File: config.mk
export PLATFORM = ihp-sg13g2
export DESIGN_NAME = uart_tx_sched
export DESIGN_NICKNAME = d
export VERILOG_FILES = /design/src/rtl/uart_pkg.sv /design/src/rtl/rr_pick.sv /design/src/rtl/uart_tx_sched.sv
export SDC_FILE = /design/constraint.sdc
export NUM_CORES = 1
export LEC_CHECK = 0
export BUFFER_PORTS_ARGS = -buffer_cell sg13g2_buf_2
export CAP_MARGIN = 20
export CORE_MARGIN = 22
export CORE_UTILIZATION = 40
export CTS_BUF_LIST = sg13g2_buf_8 sg13g2_buf_16
export DETAILED_ROUTE_END_ITERATION = 12
export PLACE_DENSITY = 0.63
export SLEW_MARGIN = 20
export SYNTH_ARGS = -nofsm -noshare
export SYNTH_HDL_FRONTEND = slang
export SYNTH_SLANG_ARGS = --single-unit
File: constraint.sdc
create_clock -name clk -period 2.1 [get_ports clk]
set_clock_uncertainty 0.2 [all_clocks]
set_input_delay 0.42 -clock clk [delete_from_list [all_inputs] [get_ports clk]]
set_output_delay 0.42 -clock clk [all_outputs]
set_load 0.01 [all_outputs]
File: src/rtl/uart_pkg.sv
// Shared types and constants for the UART transmit scheduler.
package uart_pkg;

    localparam int BYTE_W        = 8;
    localparam int DEF_GAP_TICKS = 2;
    localparam int DEF_TIMEOUT   = 200000;

    typedef enum logic [1:0] {
        IDLE = 2'd0,
        WAIT = 2'd1,
        GAP  = 2'd2
    } sched_state_t;

endpackage

File: src/rtl/rr_pick.sv
// Rotating-priority picker: first set request bit at or above ptr, wrapping.
module rr_pick #(
    parameter int N_REQ = 4
) (
    input  logic [N_REQ-1:0]         req,
    input  logic [$clog2(N_REQ)-1:0] ptr,
    output logic [$clog2(N_REQ)-1:0] winner,
    output logic                     any
);

    localparam int PW  = $clog2(N_REQ);
    localparam int PW1 = PW + 1;

    // One spare bit so ptr+i can exceed N_REQ-1 before the modulo fold.
    logic [PW:0] idx;

    always_comb begin
        winner = '0;
        any    = 1'b0;
        idx    = '0;
        for (int i = 0; i < N_REQ; i++) begin
            idx = {1'b0, ptr} + PW1'(i);
            if (idx >= PW1'(N_REQ)) begin
                idx = idx - PW1'(N_REQ);
            end
            if (!any && req[idx[PW-1:0]]) begin
                any    = 1'b1;
                winner = idx[PW-1:0];
            end
        end
    end

endmodule

File: src/rtl/uart_tx_sched.sv
// Round-robin scheduler sharing one UART byte transmitter among N_REQ clients,
// with post-frame idle gap in baud ticks and a watchdog on hung frames.
module uart_tx_sched
    import uart_pkg::*;
#(
    parameter int N_REQ     = 4,
    parameter int GAP_TICKS = DEF_GAP_TICKS,
    parameter int TIMEOUT   = DEF_TIMEOUT
) (
    input  logic                      clk,
    input  logic                      reset,
    input  logic [N_REQ-1:0]          req,
    input  logic [BYTE_W*N_REQ-1:0]   data,
    output logic [N_REQ-1:0]          ack,
    output logic [N_REQ-1:0]          done,
    output logic                      tx_start,
    output logic [BYTE_W-1:0]         tx_data,
    input  logic                      tx_done,
    input  logic                      baud_tick,
    output logic [$clog2(N_REQ)-1:0]  owner,
    output logic                      busy,
    output logic                      timeout_err
);

    localparam int PW = $clog2(N_REQ);
    localparam int WW = $clog2(TIMEOUT + 1);
    localparam int GW = (GAP_TICKS > 0) ? $clog2(GAP_TICKS + 1) : 1;

    localparam logic [WW-1:0] WD_LAST  = WW'(TIMEOUT - 1);
    localparam logic [WW-1:0] WD_MAX   = WW'(TIMEOUT);
    localparam logic [GW-1:0] GAP_LAST = GW'((GAP_TICKS > 0) ? GAP_TICKS - 1 : 0);
    localparam sched_state_t  AFTER_WAIT = (GAP_TICKS > 0) ? GAP : IDLE;

    sched_state_t      state_q, state_d;
    logic [PW-1:0]     ptr_q, ptr_d;
    logic [PW-1:0]     owner_q, owner_d;
    logic [BYTE_W-1:0] txd_q, txd_d;
    logic [N_REQ-1:0]  ack_q, ack_d;
    logic [N_REQ-1:0]  done_q, done_d;
    logic              start_q, start_d;
    logic              terr_q, terr_d;
    logic [WW-1:0]     wd_q, wd_d;
    logic [GW-1:0]     gap_q, gap_d;

    logic [PW-1:0]     winner;
    logic              any;

    rr_pick #(.N_REQ(N_REQ)) u_pick (
        .req    (req),
        .ptr    (ptr_q),
        .winner (winner),
        .any    (any)
    );

    always_ff @(posedge clk or negedge reset) begin
        if (!reset) begin
            state_q <= IDLE;
            ptr_q   <= '0;
            owner_q <= '0;
            txd_q   <= '0;
            ack_q   <= '0;
            done_q  <= '0;
            start_q <= 1'b0;
            terr_q  <= 1'b0;
            wd_q    <= '0;
            gap_q   <= '0;
        end else begin
            state_q <= state_d;
            ptr_q   <= ptr_d;
            owner_q <= owner_d;
            txd_q   <= txd_d;
            ack_q   <= ack_d;
            done_q  <= done_d;
            start_q <= start_d;
            terr_q  <= terr_d;
            wd_q    <= wd_d;
            gap_q   <= gap_d;
        end
    end

    always_comb begin
        state_d = state_q;
        ptr_d   = ptr_q;
        owner_d = owner_q;
        txd_d   = txd_q;
        ack_d   = '0;
        done_d  = '0;
        start_d = 1'b0;
        terr_d  = 1'b0;
        wd_d    = wd_q;
        gap_d   = gap_q;
        case (state_q)
            IDLE: begin
                if (any) begin
                    ack_d[winner] = 1'b1;
                    start_d       = 1'b1;
                    txd_d         = data[winner*BYTE_W +: BYTE_W];
                    owner_d       = winner;
                    if (winner == PW'(N_REQ - 1)) begin
                        ptr_d = '0;
                    end else begin
                        ptr_d = winner + 1'b1;
                    end
                    wd_d    = '0;
                    state_d = WAIT;
                end
            end
            WAIT: begin
                // A frame end on the expiry cycle counts as success.
                if (tx_done) begin
                    done_d[owner_q] = 1'b1;
                    gap_d           = '0;
                    state_d         = AFTER_WAIT;
                end else if (wd_q == WD_LAST) begin
                    terr_d  = 1'b1;
                    gap_d   = '0;
                    state_d = AFTER_WAIT;
                end else if (wd_q != WD_MAX) begin
                    wd_d = wd_q + 1'b1;
                end
            end
            GAP: begin
                if (baud_tick) begin
                    if (gap_q == GAP_LAST) begin
                        state_d = IDLE;
                    end else begin
                        gap_d = gap_q + 1'b1;
                    end
                end
            end
            default: state_d = IDLE;
        endcase
    end

    assign ack         = ack_q;
    assign done        = done_q;
    assign tx_start    = start_q;
    assign tx_data     = txd_q;
    assign owner       = owner_q;
    assign timeout_err = terr_q;
    assign busy        = (state_q != IDLE);

endmodule

### After elaboration in Yosys (flattened, before gate mapping)

Index checks and enable logic that the tools add are counted.

* word-level logic and storage cells: 113
* flip-flop bits (word level): 44

* eq/ne operators: 14
* mux-type cells: 50
* reduce and logical (&&, ||, !) cells: 16
* shift operators: 1
* $lt $le $gt $ge: 12
* $add $sub $neg: 10

Operator list (count)
* 2-to-1 mux 18 bit: 4
* 2-to-1 mux 2 bit: 18
* case mux 18 bit (2 select lines): 1
* variable part select 32 x 6 -> 8 bit: 1
* adder 18 x 1 -> 18 bit, second input constant: 1
* == test 18 bit, second input constant: 1
* less-than comparator 2 x 3 -> 1 bit, second input constant: 6
* != test 18 bit, second input constant: 1
* 2-to-1 mux 4 bit: 4
* 2-to-1 mux 1 bit: 15
* != test 2 bit, second input constant: 7
* >= comparator 3 bit, second input constant: 3
* binary-select mux 1 bit (select 2 bit): 4
* AND reduction 4 bit: 2
* subtractor 2 x 1 -> 2 bit, second input constant: 4
* adder 2 x 2 -> 3 bit, second input constant: 2
* case mux 2 bit (3 select lines): 1
* nonzero test 2 bit: 3
* logical AND 1 bit: 5
* AND reduction 5 bit: 1
* adder 2 x 1 -> 2 bit, second input constant: 2
* demux 1 bit (select 2 bit): 2
* == test 2 x 1 -> 1 bit, second input constant: 2
* == test 2 bit, second input constant: 2
* 8 further kinds: 11

### Depth between registers and ports, before layout

Gate-level depths: netlist of the first run.

* word-level depth: 20
* mapped depth: 8
* gate-level depth less buffers: 6

### Hierarchy

From an unflattened synthesis of the first run, not the netlist that was laid out.

* cell total of the unflattened synthesis: 222
* area, all modules: 4203.9 um^2

Modules (own cells, without submodules)
* uart_tx_sched: instances 1, area each 4067.8 um^2, cells each 208, seq. area each 2155.5 um^2
* rr_pick: instances 1, area each 136.1 um^2, cells each 14, seq. area each 0.0 um^2

### Worst setup path before layout of the first run

Ideal clock, no wire load.

* path kind: input to register
* start: input port req[3]
* end: register txd_q[4] (netlist: tx_data[4])
* stages: 8
* setup time: 0.123 ns
* setup slack: 0.476 ns
* arrival time: 1.300 ns
* required time: 1.777 ns
* cells stage by stage: nor2b_1 -> a21o_1 -> a221oi_1 -> buf_1 -> buf_1 -> mux2_1 -> a22oi_1 -> o21ai_1

* word-level cells in the longest chain between the ends: 13
* elaborated cells between the ends (all ways): 24

Ends and longest elaborated chain
* start: declaration: line uart_tx_sched.sv:12 `input logic [N_REQ-1:0] req,`
* binary-select mux 1 bit (select 2 bit): line rr_pick.sv:26 `if (!any && req[idx[PW-1:0]]) begin`
* 2-to-1 mux 1 bit (not written as such): line rr_pick.sv:26
* 2-to-1 mux 1 bit: line rr_pick.sv:26
* logical NOT 1 bit: line rr_pick.sv:26
* logical AND 1 bit: line rr_pick.sv:26
* 2-to-1 mux 1 bit: line rr_pick.sv:26
* logical NOT 1 bit: line rr_pick.sv:26
* logical AND 1 bit: line rr_pick.sv:26
* 2-to-1 mux 1 bit: line rr_pick.sv:26
* logical NOT 1 bit: line rr_pick.sv:26
* logical AND 1 bit: line rr_pick.sv:26
* 2-to-1 mux 2 bit / 2-to-1 mux 1 bit (equally long branches): line rr_pick.sv:26
* variable part select 32 x 6 -> 8 bit / AND reduction 2 bit (equally long branches)
* end signal: assignment: line uart_tx_sched.sv:71 `txd_q <= txd_d;`
* end: declaration: line uart_tx_sched.sv:37 `logic [BYTE_W-1:0] txd_q, txd_d;`

Parallel ways exist; a longest one is shown, timed or not. The select of a mux whose other input is x is not followed.
A chain may end at the register's enable or synchronous reset.

### Final worst setup path of the first run

* start: register wd_q[0]
* end: register wd_q[16]

* word-level cells in the longest chain between the ends: 5
* elaborated cells between the ends (all ways): 10

Ends and longest elaborated chain
* start: declaration: line uart_tx_sched.sv:42 `logic [WW-1:0] wd_q, wd_d;`
* start signal: assignment: line uart_tx_sched.sv:76 `wd_q <= wd_d;`
* adder 18 x 1 -> 18 bit: line uart_tx_sched.sv:119 `wd_d = wd_q + 1'b1;`
* 2-to-1 mux 18 bit: line uart_tx_sched.sv:118 `end else if (wd_q != WD_MAX) begin`
* 2-to-1 mux 18 bit: line uart_tx_sched.sv:114 `end else if (wd_q == WD_LAST) begin`
* 2-to-1 mux 18 bit: line uart_tx_sched.sv:110 `if (tx_done) begin`
* case mux 18 bit (2 select lines): line uart_tx_sched.sv:92 `case (state_q)`

Parallel ways exist; a longest one is shown, timed or not. The select of a mux whose other input is x is not followed.

==> flow_summary.json, run 1 <==
{
  "status": "finished, final reports clean",
  "setup_viol": 0,
  "tns_ns": 0,
  "crit_path_required_time_ns": 1.95,
  "hold_violations": 0,
  "ctsRootBufferMaster": "sg13g2_buf_8",
  "proportion_of_layout_cells_with_a_drive_suffix_above_1": 0.225,
  "cts_max_level": 3,
  "clock_tree_from_tritoncts": "done",
  "grt_overflow": 0,
  "postLayoutCellArea_um2": 5070,
  "cp_max_fo": 8,
  "drt.antenna.violating_nets": 0,
  "maxClockFrequency_ghz": 0.577,
  "timing.critical_path.arrival_ns": 1.58,
  "nFillCells": 641,
  "category_of_the_worst_setup_path_launch_point": "register",
  "num_tap_cells": 0,
  "worst_setup_path_end_kind": "register",
  "cts.clk_slew.worst_paths_ns": 0.03,
  "drt_first_iter_violations": 75,
  "multi_input_area_um2": 1850,
  "drcViolationCount": 0,
  "synth-seq-area-share": 0.503,
  "cts_buffer_depth": 2,
  "io_pins": 61,
  "area_growth_syn_to_layout_pct": 18.3,
  "route.vias.total": 1993,
  "post_cts_hold_buffer_count": 0,
  "yosys_warnings": 1,
  "track_usage": 0.0524,
  "post_synth_instance_area_um2": 4280,
  "vias_per_cell": 5.98,
  "min_from": "gap_q[1]$_DFFE_PN0P_",
  "final.setup.worst_slack_ns": 0.366,
  "vias_in_the_first_global_route": 2114,
  "initial_utilization": 0.407,
  "timing.critical_path.from": "wd_q[0]$_DFFE_PN0P_",
  "place.port_buffers": 60,
  "pwr_density_cell_nw_per_um2": 555,
  "insertion_delay_ns": 0.17,
  "timing_worst_slew_pin_value_ns": 0.289,
  "gate_count_post_synth": 250,
  "post-cts-setup-buffer-count": 0,
  "netlist-cell-type-count": 30,
  "path_class": "reg2reg",
  "placeableCoreArea_um2": 10500,
  "die_outline_area_um2": 21800,
  "finalMaxSlewViolations": 0,
  "synth.top_cells.by_count": "sg13g2_dfrbpq_1, sg13g2_o21ai_1, sg13g2_inv_1",
  "num_rows": 27,
  "diodes": 0,
  "grt_start_max_net_pins": 9,
  "grt_antenna_before_repair": 0,
  "post-synth-top-area-fraction": 0.503,
  "cts_repair_resize_count": 0,
  "cap_viol_max_count": 0,
  "drt-total-wl_mm": 8.12,
  "finalWeightedCongestion": 0.579,
  "dpl_worst_slack_ns": 0.285,
  "post_dp_cell_area_um2": 4830,
  "timing.rr.start": "wd_q[0]$_DFFE_PN0P_",
  "detail_route.wl_per_cell_um": 24.4,
  "postLayoutCoreUtil": 0.481,
  "static-leakage-power_uw": 0.365,
  "wire_length_of_the_first_global_routing_pass_mm": 12.9,
  "mappedNetlistNets": 290,
  "drv_fanout": 0,
  "cts_sinks": 44,
  "place.detailed.hpwl_mm": 6.41,
  "critical_path.slowest_cell": "sg13g2_dfrbpq_1",
  "critPathMaxStageDelay_ns": 0.24,
  "ir_drop_mv": 4.41,
  "die_width_um": 147,
  "synth-main-ff-cell": "sg13g2_dfrbpq_1",
  "synth_most_common_cell": "sg13g2_dfrbpq_1",
  "route.metal4.wl_um": 100,
  "ys_ff_latch": 44,
  "die_h_um": 147,
  "post-route-min-period_ns": 1.73,
  "worst-r2r-setup-slack_ns": 0.37,
  "timing.hold.worst.class": "reg2reg",
  "critical_path.cell_chain": "and4_2 > nand4_1 > nand3_1 > and3_1 > buf_1 > or3_1 > a21oi_1",
  "timing.final.crit_share": 0.826,
  "syn-mean-instance-area_um2": 17.1,
  "grt_setup_unrepaired": "no",
  "count_of_tritonroute_iterations_in_the_first_routing_pass": 4,
  "worst_slew_margin_rel": 0.885,
  "detailroute.wirelength.metal3_mm": 3.62,
  "cts-buffers-inserted": 9,
  "final_net_count": 371,
  "synth.area.top_cells": "sg13g2_dfrbpq_1, sg13g2_mux2_1, sg13g2_o21ai_1",
  "final-seq-area_um2": 2160,
  "synth.largest_area_cell": "sg13g2_dfrbpq_1",
  "route.layer.metal2.wl_mm": 4.40
}
-- layout by cell type, fill, tap and decap left out, types with 2 or more instances in the layout --
| cell | Yosys | routed |
|---|---|---|
| sg13g2_nor2_1 | 11 | 11 |
| sg13g2_buf_8 | 4 | 9 |
| sg13g2_inv_1 | 19 | 23 |
| sg13g2_nand2b_1 | 4 | 4 |
| sg13g2_and4_1 | 3 | 3 |
| sg13g2_and3_1 | 4 | 4 |
| sg13g2_and2_1 | 9 | 9 |
| sg13g2_o21ai_1 | 30 | 30 |
| sg13g2_dfrbpq_1 | 44 | 44 |
| sg13g2_a221oi_1 | 2 | 2 |
| sg13g2_buf_2 | 3 | 62 |
| sg13g2_nand3_1 | 14 | 14 |
| sg13g2_nand3b_1 | 3 | 3 |
| sg13g2_nand2_1 | 9 | 9 |
| sg13g2_nor2b_1 | 5 | 5 |
| sg13g2_a21o_1 | 6 | 6 |
| sg13g2_mux2_1 | 17 | 17 |
| sg13g2_nand4_1 | 6 | 6 |
| sg13g2_a21oi_1 | 17 | 17 |
| sg13g2_nor3_1 | 7 | 7 |
| sg13g2_or3_1 | 10 | 10 |
| sg13g2_a22oi_1 | 9 | 9 |
| sg13g2_buf_1 | 7 | 22 |
-- report_power, final --
part	total, uW	internal [uW]	switching [uW]
sequential	1490	1410	75.7
clock	532	320	212
combinational	795	338	457
-- path summary, 6_finish.rpt --
path,end,depth (start not counted)
worst max-delay path,wd_q[16]$_DFFE_PN0P_,7
worst min-delay path,gap_q[1]$_DFFE_PN0P_,1
worst max register to register,wd_q[16]$_DFFE_PN0P_,7
worst min register to register,gap_q[1]$_DFFE_PN0P_,1
max in group asynchronous,done[2]$_DFF_PN0_,3
min in group asynchronous,wd_q[2]$_DFFE_PN0P_,1
-- per-layer routing --
layer | up-vias | share of wire | GRT usage
Metal5 | - | 0 | 0
Metal2 | 888 | 0.54 | 0.130
Metal1 | 1088 | - | -
Metal4 | 0 | 0.012 | 0.00192
Metal3 | 17 | 0.45 | 0.0833
-- state kept, by name, summed over array words and instances, names as in the netlist, 2 cells and up --
name     cells
gap_q        2
tx_data      8
ack          4
ptr_q        2
done         4
state_q      2
wd_q        18
owner        2
-- layout make-up --
class / count / share of cell area
flip-flops and latches: 44 / 0.425
clock buffers: 9 / 0.0419
inverters: 19 / 0.0204
clock inverters: 4 / 0.00430
repair buffers: 84 / 0.142
multi-input cells: 173 / 0.366
-- stage by stage --
step / hold WS, ns / total power, uW / std cells
after floorplan: 0.0631 / 2050 / 250
after global placement: 0.0803 / 2290 / 320
after detailed placement: 0.0842 / 2300 / 320
after CTS: 0.0911 / 2840 / 333
after global routing: 0.0951 / 2970 / 333
final: 0.0870 / 2810 / 333
-- cell families (layout without fill, tap and decap cells) --
family	after synthesis	in the layout	synth area share
AOI/OAI and AO/OA	64	64	0.147
and+or+nand+nor	91	91	0.210
muxes	17	17	0.0720
xor gates and xnor gates	1	1	0.00339
buffers and inverters	33	116	0.0644
DFF	44	44	0.503
-- critical path, delay by kind of cell (launching register included) --
family	cells	cell delay, ns
AND/OR/NAND/NOR	5	0.92
buffers and inverters	1	0.19
AO/OA/AOI/OAI	1	0.06
flip-flops	1	0.24
No activity file was read; power rests on OpenSTA's default activity.
==> inputs of run 2 (changes only) <==
- PLACE_DENSITY: 0.63 -> 0.65
- clock period: 2.1 -> 1.44 ns (I/O delays scaled with it)
==> run 2 against run 1 <==
Net effect: the run now ends with setup timing unresolved; maximum frequency up 19%; critical path depth is the same; die area did not move; sequential cell count unchanged; power up 60%; global-route usage is 0.12 points higher; clock power grew 48%; via count grew 8.7%; setup slack worse by 0.38 ns; hold slack better by 0.0079 ns; critical path type unchanged.
==> flow_summary.json, run 2 (synthesized netlist as in run 1, its figures left out) <==
{
  "drv_fanout": 0,
  "cts_max_level": 3,
  "route.metal4.wl_um": 215,
  "nFillCells": 600,
  "place.detailed.hpwl_mm": 6.77,
  "seq_power_share": 0.481,
  "drt.antenna.violating_nets": 0,
  "clock_tree_from_tritoncts": "done",
  "top_layer_used": "Metal4",
  "grt_overflow": 0,
  "p_int_uw": 3360,
  "timing.rr.start": "wd_q[0]$_DFFE_PN0P_",
  "proportion_of_layout_cells_with_a_drive_suffix_above_1": 0.276,
  "cp_max_fo": 7,
  "timing.critical_path.arrival_ns": 1.31,
  "insertion_delay_ns": 0.17,
  "static-leakage-power_uw": 0.342,
  "final_net_count": 419,
  "critPathMaxStageDelay_ns": 0.22,
  "ir_drop_mv": 6.86,
  "worstSetupPathDepth": 7,
  "reg2reg_to": "wd_q[11]$_DFFE_PN0P_",
  "vias_in_the_first_global_route": 2193,
  "route.layer.metal2.wl_mm": 4.22,
  "timing.critical_path.from": "wd_q[0]$_DFFE_PN0P_",
  "timing_worst_slew_pin_value_ns": 0.210,
  "power.combinational.fraction": 0.344,
  "pwr_density_cell_nw_per_um2": 802,
  "route.vias.total": 2166,
  "initial_utilization": 0.407,
  "cts_buffer_depth": 2,
  "status": "complete, but fails checks",
  "io_pins": 61,
  "cpMostUsedCell": "sg13g2_and4_2",
  "drt_first_iter_violations": 83,
  "path_class": "reg2reg",
  "timing.hold.worst.class": "reg2reg",
  "path_delay_family": "simple AND/OR/NAND/NOR gates",
  "layout.cells.most_common": "sg13g2_buf_2",
  "min_from": "gap_q[1]$_DFFE_PN0P_",
  "grt_setup_unrepaired": "yes",
  "die_outline_area_um2": 21800,
  "detailroute.wirelength.metal3_mm": 4.13,
  "finalWeightedCongestion": 0.581,
  "worst-r2r-setup-slack_ns": -0.02,
  "critical_path.cell_chain": "and4_2 > and3_2 > and4_2 > nand3_1 > buf_1 > o21ai_1 > a21oi_1",
  "failed_checks": "setup timing",
  "drcViolationCount": 0,
  "final.setup.worst_slack_ns": -0.0180,
  "worst_setup_path_end_kind": "register",
  "layout_common_cells": "sg13g2_buf_2, sg13g2_buf_1, sg13g2_dfrbpq_1",
  "crit_path_required_time_ns": 1.30,
  "timing.final.crit_share": 1.01,
  "vias_per_cell": 5.64,
  "total_power_uw": 4510,
  "grt_start_max_net_pins": 9,
  "track_usage": 0.0536,
  "cap_viol_max_count": 0,
  "hold_violations": 0,
  "largest_register_ff_count": 18,
  "finalMaxSlewViolations": 0,
  "worst_slew_margin_rel": 0.916,
  "worst_hold_path.num_cells": 1,
  "cts_sinks": 44,
  "place.port_buffers": 60,
  "critical_path.slowest_cell": "sg13g2_and4_2",
  "placeableCoreArea_um2": 10500,
  "num_rows": 27,
  "post-route-min-period_ns": 1.46,
  "drt-total-wl_mm": 8.57,
  "grt_antenna_before_repair": 0,
  "category_of_the_worst_setup_path_launch_point": "register",
  "worstRegToRegCells": 7,
  "worst-path-buf-inv": 1,
  "cts-buffers-inserted": 9,
  "register_ranked_first_by_flip_flop_count": "wd_q",
  "detail_route.wl_per_cell_um": 22.3,
  "diodes": 0,
  "count_of_tritonroute_iterations_in_the_first_routing_pass": 4,
  "die_h_um": 147,
  "net-switching-power_uw": 1160,
  "ctsRootBufferMaster": "sg13g2_buf_8",
  "die_width_um": 147,
  "pwr-share-clk": 0.175,
  "power.share.switching": 0.256,
  "area_growth_syn_to_layout_pct": 31.3,
  "num_tap_cells": 0,
  "cts.clk_slew.worst_paths_ns": 0.03,
  "tns_ns": -0.0585,
  "maxClockFrequency_ghz": 0.686,
  "whs_endpoint": "gap_q[1]$_DFFE_PN0P_",
  "post_cts_hold_buffer_count": 0,
  "wire_length_of_the_first_global_routing_pass_mm": 13.2,
  "setup_viol": 5
}
[run 2: how the worst max path moves through the flow]
stage,endpoint,slack [ns]
6_report,wd_q[11]$_DFFE_PN0P_,-0.02
5_1_grt,tx_data[1]$_DFFE_PN0P_,-0.10
4_1_cts,wd_q[15]$_DFFE_PN0P_,-0.02
3_5_place_dp,tx_data[0]$_DFFE_PN0P_,-0.19
3_3_place_gp,wd_q[2]$_DFFE_PN0P_,-0.13
2_1_floorplan,wd_q[14]$_DFFE_PN0P_,-0.01
[run 2: power groups by stage]
stage          logic, uW  registers [uW]  clock network (uW)
3_5_place_dp        1400            2180                   0
3_3_place_gp        1380            2180                   0
4_1_cts             1430            2170                 817
6_report            1550            2170                 788
5_1_grt             1720            2200                 858
2_1_floorplan        790            2200                   0
[run 2: cell type report]
type | instances | area (um2) | area share
Timing Repair Buffer | 132 | 1220 | 0.217
Multi-Input combinational cell | 173 | 1890 | 0.335
Inverter | 19 | 103 | 0.0184
Sequential cell | 44 | 2160 | 0.385
Clock buffer | 9 | 212 | 0.0377
Clock inverter | 7 | 38.1 | 0.00677
[run 2: per-layer routing]
layer	vias up	global-route usage
Metal5	-	0
Metal4	0	0
Metal3	37	0.0924
Metal2	936	0.126
Metal1	1193	-
[run 2: timing repair]
action	CTS	global route
pin swaps	6	13
setup buffers	5	6
gates resized for setup	6	16
hold endpoints to repair	0	0
setup endpoints to repair	18	29
[run 2: metrics by stage]
step	hold slack, ns	cell area (um2)	worst slack [ns]	utilization	std cells
after floorplan	0.0631	4290	-0.0111	-	250
after global placement	0.0764	5210	-0.127	0.495	360
after detailed placement	0.0797	5210	-0.186	0.495	360
after CTS	0.0887	5510	-0.0157	0.523	381
after global routing	0.0966	5620	-0.104	0.534	384
final	0.0949	5620	-0.0180	0.534	384
